### config.mk
export PLATFORM = asap7
export DESIGN_NAME = fifo_burst_arbiter_flat
export DESIGN_NICKNAME = d
export VERILOG_FILES = /design/src/rtl/fifo_burst_arbiter_if.sv /design/src/rtl/fifo_burst_arbiter.sv /design/src/flat_wrapper.sv
export SDC_FILE = /design/constraint.sdc
export NUM_CORES = 1
export LEC_CHECK = 0
export BUFFER_PORTS_ARGS = -buffer_cell BUFx2_ASAP7_75t_R
export CELL_PAD_IN_SITES_DETAIL_PLACEMENT = 0
export CELL_PAD_IN_SITES_GLOBAL_PLACEMENT = 1
export CORE_ASPECT_RATIO = 1.25
export CORE_MARGIN = 2
export CORE_UTILIZATION = 40
export CORNER = WC
export DETAILED_ROUTE_END_ITERATION = 8
export PLACE_DENSITY_LB_ADDON = 0.25
export SYNTH_ARGS = -nofsm -noshare
export SYNTH_HDL_FRONTEND = slang
export SYNTH_SLANG_ARGS = --single-unit
### constraint.sdc
# times in ps, capacitances in fF
create_clock -name clock -period 625 [get_ports clock]
set_clock_uncertainty 20 [all_clocks]
set_input_delay 125 -clock clock [delete_from_list [all_inputs] [get_ports clock]]
set_output_delay 125 -clock clock [all_outputs]
set_load 0.5 [all_outputs]
### src/rtl/fifo_burst_arbiter_if.sv
// Handshake bundle between the two requesters, the burst arbiter and the
// FIFO controller strobes it drives.
interface fifo_burst_arbiter_if #(
    parameter int DEPTH = 8,
    parameter int LW    = 3
);
    localparam int OW = $clog2(DEPTH + 1);

    logic [1:0]    req;
    logic [1:0]    op;
    logic [LW-1:0] len0;
    logic [LW-1:0] len1;
    logic [1:0]    gnt;
    logic [1:0]    done;
    logic          fifo_sw;
    logic          fifo_en;
    logic [OW-1:0] occ;
    logic          busy;

    modport slave (
        input  req, op, len0, len1,
        output gnt, done, fifo_sw, fifo_en, occ, busy
    );

    modport master (
        output req, op, len0, len1,
        input  gnt, done, fifo_sw, fifo_en, occ, busy
    );
endinterface

### src/rtl/fifo_burst_arbiter.sv
// Round-robin burst arbiter in front of a DEPTH-entry FIFO controller.
// Only whole bursts that fit the tracked occupancy are granted; a one-cycle
// GAP separates bursts so the controller idles before a direction change.

// Per-requester eligibility: the whole burst must fit the current occupancy.
module fba_elig #(
    parameter int DEPTH = 8,
    parameter int LW    = 3,
    parameter int OW    = 4,
    parameter int EW    = 5
) (
    input  logic          req,
    input  logic          op,
    input  logic [LW-1:0] len,
    input  logic [OW-1:0] occ,
    output logic          elig
);
    logic [EW-1:0] beats;
    logic [EW-1:0] occ_x;

    // Widened compare so occ + beats never wraps.
    always_comb begin
        beats = EW'(len) + EW'(1);
        occ_x = EW'(occ);
        elig  = 1'b0;
        if (req)
            elig = op ? ((occ_x + beats) <= EW'(DEPTH)) : (beats <= occ_x);
    end
endmodule

module fifo_burst_arbiter #(
    parameter int DEPTH = 8,
    parameter int LW    = 3
) (
    input  logic                 clock,
    input  logic                 rst,
    fifo_burst_arbiter_if.slave  bus
);
    localparam int OW = $clog2(DEPTH + 1);
    localparam int CW = LW + 1;
    localparam int EW = ((OW > CW) ? OW : CW) + 1;

    typedef enum logic [1:0] {IDLE, BURST, GAP} state_t;

    state_t        state, state_n;
    logic [CW-1:0] cnt, cnt_n;       // beats left, including the current one
    logic          dir, dir_n;       // latched direction, 1 = write
    logic          who, who_n;       // requester owning the burst
    logic          last, last_n;     // last granted requester
    logic [OW-1:0] occ, occ_n;

    logic [1:0] gnt_n, done_n;
    logic       en_n, sw_n, busy_n;

    logic [1:0][LW-1:0] lens;
    logic [1:0]         elig;
    logic               win;

    assign lens    = {bus.len1, bus.len0};
    assign bus.occ = occ;

    generate
        for (genvar i = 0; i < 2; i++) begin : g_elig
            fba_elig #(.DEPTH(DEPTH), .LW(LW), .OW(OW), .EW(EW)) u_elig (
                .req  (bus.req[i]),
                .op   (bus.op[i]),
                .len  (lens[i]),
                .occ  (occ),
                .elig (elig[i])
            );
        end
    endgenerate

    // On a tie the requester not granted last wins; otherwise the only eligible one.
    always_comb begin
        win = (elig == 2'b11) ? ~last : elig[1];
    end

    // Next-state, burst bookkeeping and next registered outputs.
    always_comb begin
        state_n = state;
        cnt_n   = cnt;
        dir_n   = dir;
        who_n   = who;
        last_n  = last;
        occ_n   = occ;
        done_n  = 2'b00;
        case (state)
            IDLE, GAP: begin
                if (|elig) begin
                    state_n = BURST;
                    who_n   = win;
                    last_n  = win;
                    dir_n   = bus.op[win];
                    cnt_n   = CW'(lens[win]) + CW'(1);
                end else begin
                    state_n = IDLE;
                end
            end
            BURST: begin
                occ_n = dir ? occ + OW'(1) : occ - OW'(1);
                cnt_n = cnt - CW'(1);
                if (cnt == CW'(1)) begin
                    state_n = GAP;
                    done_n  = who ? 2'b10 : 2'b01;
                end
            end
            default: state_n = IDLE;
        endcase
        busy_n = (state_n == BURST);
        en_n   = busy_n;
        sw_n   = busy_n & dir_n;
        gnt_n  = busy_n ? (who_n ? 2'b10 : 2'b01) : 2'b00;
    end

    // State and registered outputs; reset parks everything with requester 0 favoured.
    always_ff @(posedge clock) begin
        if (rst) begin
            state       <= IDLE;
            cnt         <= '0;
            dir         <= 1'b0;
            who         <= 1'b0;
            last        <= 1'b1;
            occ         <= '0;
            bus.gnt     <= 2'b00;
            bus.done    <= 2'b00;
            bus.fifo_en <= 1'b0;
            bus.fifo_sw <= 1'b0;
            bus.busy    <= 1'b0;
        end else begin
            state       <= state_n;
            cnt         <= cnt_n;
            dir         <= dir_n;
            who         <= who_n;
            last        <= last_n;
            occ         <= occ_n;
            bus.gnt     <= gnt_n;
            bus.done    <= done_n;
            bus.fifo_en <= en_n;
            bus.fifo_sw <= sw_n;
            bus.busy    <= busy_n;
        end
    end
endmodule
### src/flat_wrapper.sv
// flat-port wrapper written by rule: the top's interface ports become plain ports
module fifo_burst_arbiter_flat 
#(
    parameter int DEPTH = 8,
    parameter int LW    = 3
)
  (clock, rst, bus_req, bus_op, bus_len0, bus_len1, bus_gnt, bus_done, bus_fifo_sw, bus_fifo_en, bus_occ, bus_busy);
  fifo_burst_arbiter_if #(.DEPTH(DEPTH), .LW(LW)) bus_i ();
  input  logic clock;
  input  logic rst;
  input wire logic [$bits(bus_i.req)-1:0] bus_req;
  input wire logic [$bits(bus_i.op)-1:0] bus_op;
  input wire logic [$bits(bus_i.len0)-1:0] bus_len0;
  input wire logic [$bits(bus_i.len1)-1:0] bus_len1;
  output wire logic [$bits(bus_i.gnt)-1:0] bus_gnt;
  output wire logic [$bits(bus_i.done)-1:0] bus_done;
  output wire logic [$bits(bus_i.fifo_sw)-1:0] bus_fifo_sw;
  output wire logic [$bits(bus_i.fifo_en)-1:0] bus_fifo_en;
  output wire logic [$bits(bus_i.occ)-1:0] bus_occ;
  output wire logic [$bits(bus_i.busy)-1:0] bus_busy;
  assign bus_i.req = bus_req;
  assign bus_i.op = bus_op;
  assign bus_i.len0 = bus_len0;
  assign bus_i.len1 = bus_len1;
  assign bus_gnt = bus_i.gnt;
  assign bus_done = bus_i.done;
  assign bus_fifo_sw = bus_i.fifo_sw;
  assign bus_fifo_en = bus_i.fifo_en;
  assign bus_occ = bus_i.occ;
  assign bus_busy = bus_i.busy;
  fifo_burst_arbiter #(.DEPTH(DEPTH), .LW(LW)) u_core (.clock(clock), .rst(rst), .bus(bus_i));
endmodule
==> flow_summary.ini, run 1 <==
[finish]
antenna_cells = 0
utilization_pct = 49.05
drive_above_1_share_pct = 52.97
finalNetCount = 200
area_delta_synth_final_pct = 15.77
layoutNonFillerInstCount = 241

[critical_path]
cp.required_ps = 672
critPathMaxFanout = 5
ff2ff_path_depth = 12
r2r-start = u_core.bus.occ[0]
cp-start-kind = register
crit_start = u_core.bus.occ[0]
crit_path_end = u_core.cnt[0]
arrival_ps = 646
path_class = register to register
timing.rr.end = u_core.cnt[0]
end_kind = register
reg2reg_slack_ps = 25

[synthesis]
yosys.area.top_type = DFFHQNx1
syn_nets = 171
synth_top_area_share_pct = 26.16
synthArstFlopShare_pct = 0
synth_cell_type_count = 33
synth.yosys.seq_area_share_pct = 26.16
synth-seq-cells = 18
synthTopCellsByCount = 19 x INVx1, 18 x DFFHQNx1, 10 x AO21x1, 10 x OA211x2, 10 x XNOR2x2
ys.flop_type = DFFHQNx1
synth_warnings = 1
syn-cell-area_um2 = 20.06
yosys-top-cells-area = DFFHQNx1 26%, XNOR2x2 8.0%, OA211x2 5.8%
post-synth-top-count-cell = INVx1
synth_cells = 157
avgSynthCellArea_um2 = 0.1278

[detailed_routing]
dr.pass1.iters = 4
wl_m2_um = 146
dr_wl_m3_um = 196
drtIter0Drc = 32
viasPerCell = 5.817
antenna_left = 0
wl_um = 386
via_count = 1402
drc = 0
wl_m4_um = 29
wire_per_inst_um = 1.602

[timing]
setup_viol = 0
rsz0062_at_grt = false
post-route-min-period_ps = 599.5
finalCritPeriodShare_pct = 95.92
finalMaxSlewViolations = 0
worst_slew_pin_slew_ps = 102.8
slew_headroom_pct = 67.89
fmax_ghz = 1.668
hold_viol = 0

[global_routing]
grt-ovfl-total = 0
grt_pass1_vias = 1368
grt_pass1_wl_um = 626
grt_max_degree = 12
grt_usage_pct = 3.959

[placed_design]
hpwl_um = 319.6
gp_congestion = 0.5063
placedCellCount = 236
io_buffers = 22

[clock_network]
h-tree-depth = 1
cts_tree = built
clockRootBuffer = BUFx2
cts.reportedPaths.clkPinSlew_ps = 54
clock_latency_ps = 69
cts_resized = 0
clock_path_buffers = 2
cts_sinks = 18
cts_made_buffers = 3

[floorplanning]
rows = 28
die_x_um = 10.33
start_util_pct = 42.36
io-pin-count = 23
die_h_um = 11.92
core_um2 = 47.36
dieArea_um2 = 123.2

[power]
power_density_nw_per_um2 = 7930
power_mw = 0.1842
peakVddDrop_uv = 1311
power_leakage_nw = 258.6

[status]
status = completed

[worst_hold_path]
hold_depth = 2
hp-class = primary input to register

[run]
cap_violations = 0
==> sequential cells by signal (all words and copies together) (netlist names) <==
signal / cells
u_core.bus.fifo_sw: 1
u_core.bus.done: 2
u_core.who: 1
u_core.cnt: 4
u_core.bus.gnt: 2
u_core.last: 1
u_core.bus.occ: 4
u_core.dir: 1
u_core.state: 2
==> logic make-up after synthesis <==
kind of cell / after synthesis / share of synthesized area, %
AND/OR/NAND/NOR: 46 / 21.44
XOR/XNOR: 12 / 9.593
flip-flops: 18 / 26.16
adder cells (fa/ha/maj): 5 / 3.997
AO/OA/AOI/OAI: 40 / 24.49
buffers and inverters: 36 / 14.32
==> where the power goes <==
group          internal [mW]  switching (mW)
Sequential            0.0451          0.0100
Combinational         0.0630          0.0508
Clock                0.00613         0.00883
Total                  0.114          0.0697
==> critical path, cell delays in order (launching register included) <==
cell and delay [ps]:
DFFHQNx1 96, INVx2 23, AO21x1 29, AND3x1 44, FAx1 63, AND3x1 35, OA211x2 58, NOR3x1 39
OA31x2 63, BUFx2 34, NAND2x1 11, AO21x1 30, OA211x2 52
==> per-layer routing <==
layer | share of wire (%) | GRT usage [%] | vias to the layer above
M1 | - | - | 575
M2 | 38 | 7.257 | 756
M3 | 51 | 8.682 | 60
M4 | 7.5 | 1.736 | 11
M5 | 3.6 | 1.442 | 0
M6 | 0 | 0 | 0
M7 | 0 | 0 | -
==> what timing repair did <==
item | CTS | global route
hold buffers | 0 | 0
setup endpoints to repair | 0 | 2
setup buffers | 0 | 0
==> placed cells by master (no fill, tap or decap), types with 3 or more instances in the layout <==
cell type | synthesis | layout
BUFx2 | 6 | 40
INVx1 | 19 | 19
DFFHQNx1 | 18 | 18
AO21x1 | 10 | 10
XNOR2x2 | 10 | 10
OA211x2 | 10 | 10
AND2x2 | 9 | 9
AND3x1 | 8 | 8
NAND2x1 | 9 | 8
OA21x2 | 6 | 6
NOR2x1 | 6 | 5
OAI21x1 | 4 | 4
OR2x2 | 3 | 3
MAJx2 | 3 | 3
AOI221x1 | 3 | 3
AOI21x1 | 3 | 3
==> worst min path at each step <==
stage                              from       endpoint  slack, ps
after floorplan           u_core.cnt[3]  u_core.cnt[3]         75
after global placement    u_core.cnt[3]  u_core.cnt[3]         79
after detailed placement  u_core.cnt[3]  u_core.cnt[3]         83
after CTS                           rst  u_core.cnt[3]         55
after global routing                rst  u_core.cnt[3]         51
final                               rst  u_core.cnt[3]         55
==> layout make-up <==
type	count	area, um^2
Fill cell	269	24.13
Multi-Input combinational cell	104	12.28
Sequential cell	18	5.249
Timing Repair Buffer	38	2.785
Tap cell	56	1.633
Inverter	21	0.9477
Clock buffer	4	0.3353
==> stage by stage <==
stage | setup slack (ps) | TNS, ps | hold slack [ps] | area, um^2
final | 25.49 | 0 | 55.15 | 23.23
after global routing | 11.15 | 0 | 50.84 | 23.23
after CTS | 15.91 | 0 | 55.11 | 23.01
after detailed placement | -49.66 | -360.5 | 83.49 | 22.67
after global placement | -37.14 | -233.7 | 79.36 | 22.67
after floorplan | -42.26 | -130.5 | 74.90 | 20.48
(Power assumes the default switching activity.)
==> inputs of run 2 (changes only) <==
- CORE_MARGIN: 2 -> 1
==> run 2 against run 1 <==
Against the previous run: hold slack worse by 2.5 ps; fmax down 1.0%; via count down 1.1%; largest power group unchanged; critical endpoint is now u_core.cnt[2]; utilization down 1.9 points.
==> flow_summary.ini, run 2 (synthesis gave the netlist of run 1 again) <==
[detailed_routing]
viasPerCell = 5.751
antenna_left = 0
wire_per_inst_um = 1.456
wl_um = 351
drc = 0
dr.pass1.iters = 3
drtIter0Drc = 19
via_count = 1386

[finish]
antenna_cells = 0
layout_common_cells = 39 x BUFx2, 19 x INVx1, 18 x DFFHQNx1
top_regs = u_core.bus.occ x4, u_core.cnt x4
finalNetCount = 198
layout_commonest_cell = BUFx2
drive_above_1_share_pct = 52.46
area_delta_synth_final_pct = 15.26
design_area_um2 = 23.12

[critical_path]
timing.rr.end = u_core.cnt[2]
critPathMaxStageDelay_ps = 95
path_delay_family = compound AO/OA/AOI/OAI gates
r2r-start = u_core.bus.occ[0]
cp_num_buf_inv = 2
cp-start-kind = register
crit_chain = INVx2 > OR3x1 > AND3x1 > FAx1 > AND3x1 > OA211x2 > NOR3x1 > OA31x2 > BUFx2 > NOR2x1 > AO21x1 > AOI221x1
cp_slowest_cell = DFFHQNx1
crit_start = u_core.bus.occ[0]
reg2reg_slack_ps = 19
cp_common_cell = AND3x1
end_kind = register
ff2ff_path_depth = 12
cp_num_cells = 12
crit_path_end = u_core.cnt[2]
critPathMaxFanout = 5
cp.required_ps = 651
arrival_ps = 632
path_class = register to register

[power]
power_density_nw_per_um2 = 7895
p_sw_share_pct = 37.85
p_switching_mw = 0.06910
comb_power_share_pct = 61.5
intPower_mw = 0.1132
p_clk_share_pct = 8.3
peakVddDrop_uv = 1448
power_mw = 0.1826
p_seq_share_pct = 30.2
power_leakage_nw = 256.3

[clock_network]
cts_resized = 0
cts_sinks = 18
clock_latency_ps = 70
hold_buffers = 0
clockRootBuffer = BUFx2
post-cts-setup-buffer-count = 0
cts_tree = built
clock_path_buffers = 2
cts_made_buffers = 3
cts.reportedPaths.clkPinSlew_ps = 54
h-tree-depth = 1

[timing]
slew_headroom_pct = 66.81
setup_viol = 0
worst_slew_pin_slew_ps = 106.2
finalMaxSlewViolations = 0
whs_ps = 52.61
setup_slack_ps = 19.24
rsz0062_at_grt = false
hold_viol = 0
post-route-min-period_ps = 605.8
finalCritPeriodShare_pct = 96.92
fmax_ghz = 1.651

[run]
cap_violations = 0

[placed_design]
place_area_um2 = 22.57
hpwl_um = 286.5
io_buffers = 22
gp_congestion = 0.5074
pre_cts_ws_ps = -53.35

[global_routing]
grt_pass1_vias = 1310
grt_pass1_wl_um = 586
grt-ovfl-total = 0
grt_max_degree = 12
grt_usage_pct = 5.539

[floorplanning]
dieArea_um2 = 82.66
die_x_um = 8.334
io-pin-count = 23
start_util_pct = 40.90
die_h_um = 9.918
core_um2 = 49.05
rows = 29

[status]
status = completed

[worst_hold_path]
hp-class = primary input to register
## run 2: changes by cell type in the layout (fill, tap and decap cells not counted), sizes merged
cell  before  now
BUF       42   40
## run 2: worst min path at each step
stage	start	endpoint	cells after the start
global route	rst	u_core.cnt[3]	2
CTS	rst	u_core.cnt[3]	2
floorplan	u_core.cnt[3]	u_core.cnt[3]	1
finish	rst	u_core.cnt[3]	2
global placement	u_core.cnt[3]	u_core.cnt[3]	1
detailed placement	u_core.cnt[3]	u_core.cnt[3]	1
## run 2: per-layer routing
layer | vias up | routed length [um] | global-route usage (%) | share of wire (%)
M2 | 750 | 133 | 10.95 | 38
M1 | 571 | - | - | -
M6 | 0 | 0 | 0 | 0
M3 | 55 | 185 | 12.01 | 53
M4 | 8 | 26 | 2.352 | 7.4
M7 | - | 0 | 0 | 0
M5 | 2 | 5 | 1.448 | 1.4
## run 2: power by group through the flow
| stage | clock [mW] | combinational (mW) | sequential (mW) |
|---|---|---|---|
| finish | 0.0151 | 0.112 | 0.0551 |
| global route | 0.0163 | 0.118 | 0.0562 |
| CTS | 0.0153 | 0.111 | 0.0550 |
| detailed placement | 0 | 0.111 | 0.0564 |
| global placement | 0 | 0.110 | 0.0562 |
| floorplan | 0 | 0.107 | 0.0550 |
## run 2: cell type report
type                       count  area, um^2
fill                         273       25.92
multi-input combinational    104       12.28
tap                           58       1.691
clock buffer                   4      0.3353
timing repair buffer          36       2.624
inverter                      21      0.9477
sequential                    18       5.249
## run 2: metrics by stage
stage	setup TNS, ps	utilization (%)	cells
finish	0	47.15	241
global route	0	47.15	241
CTS	0	46.70	240
detailed placement	-356.9	46.02	236
global placement	-244.8	46.02	236
floorplan	-130.5	-	157
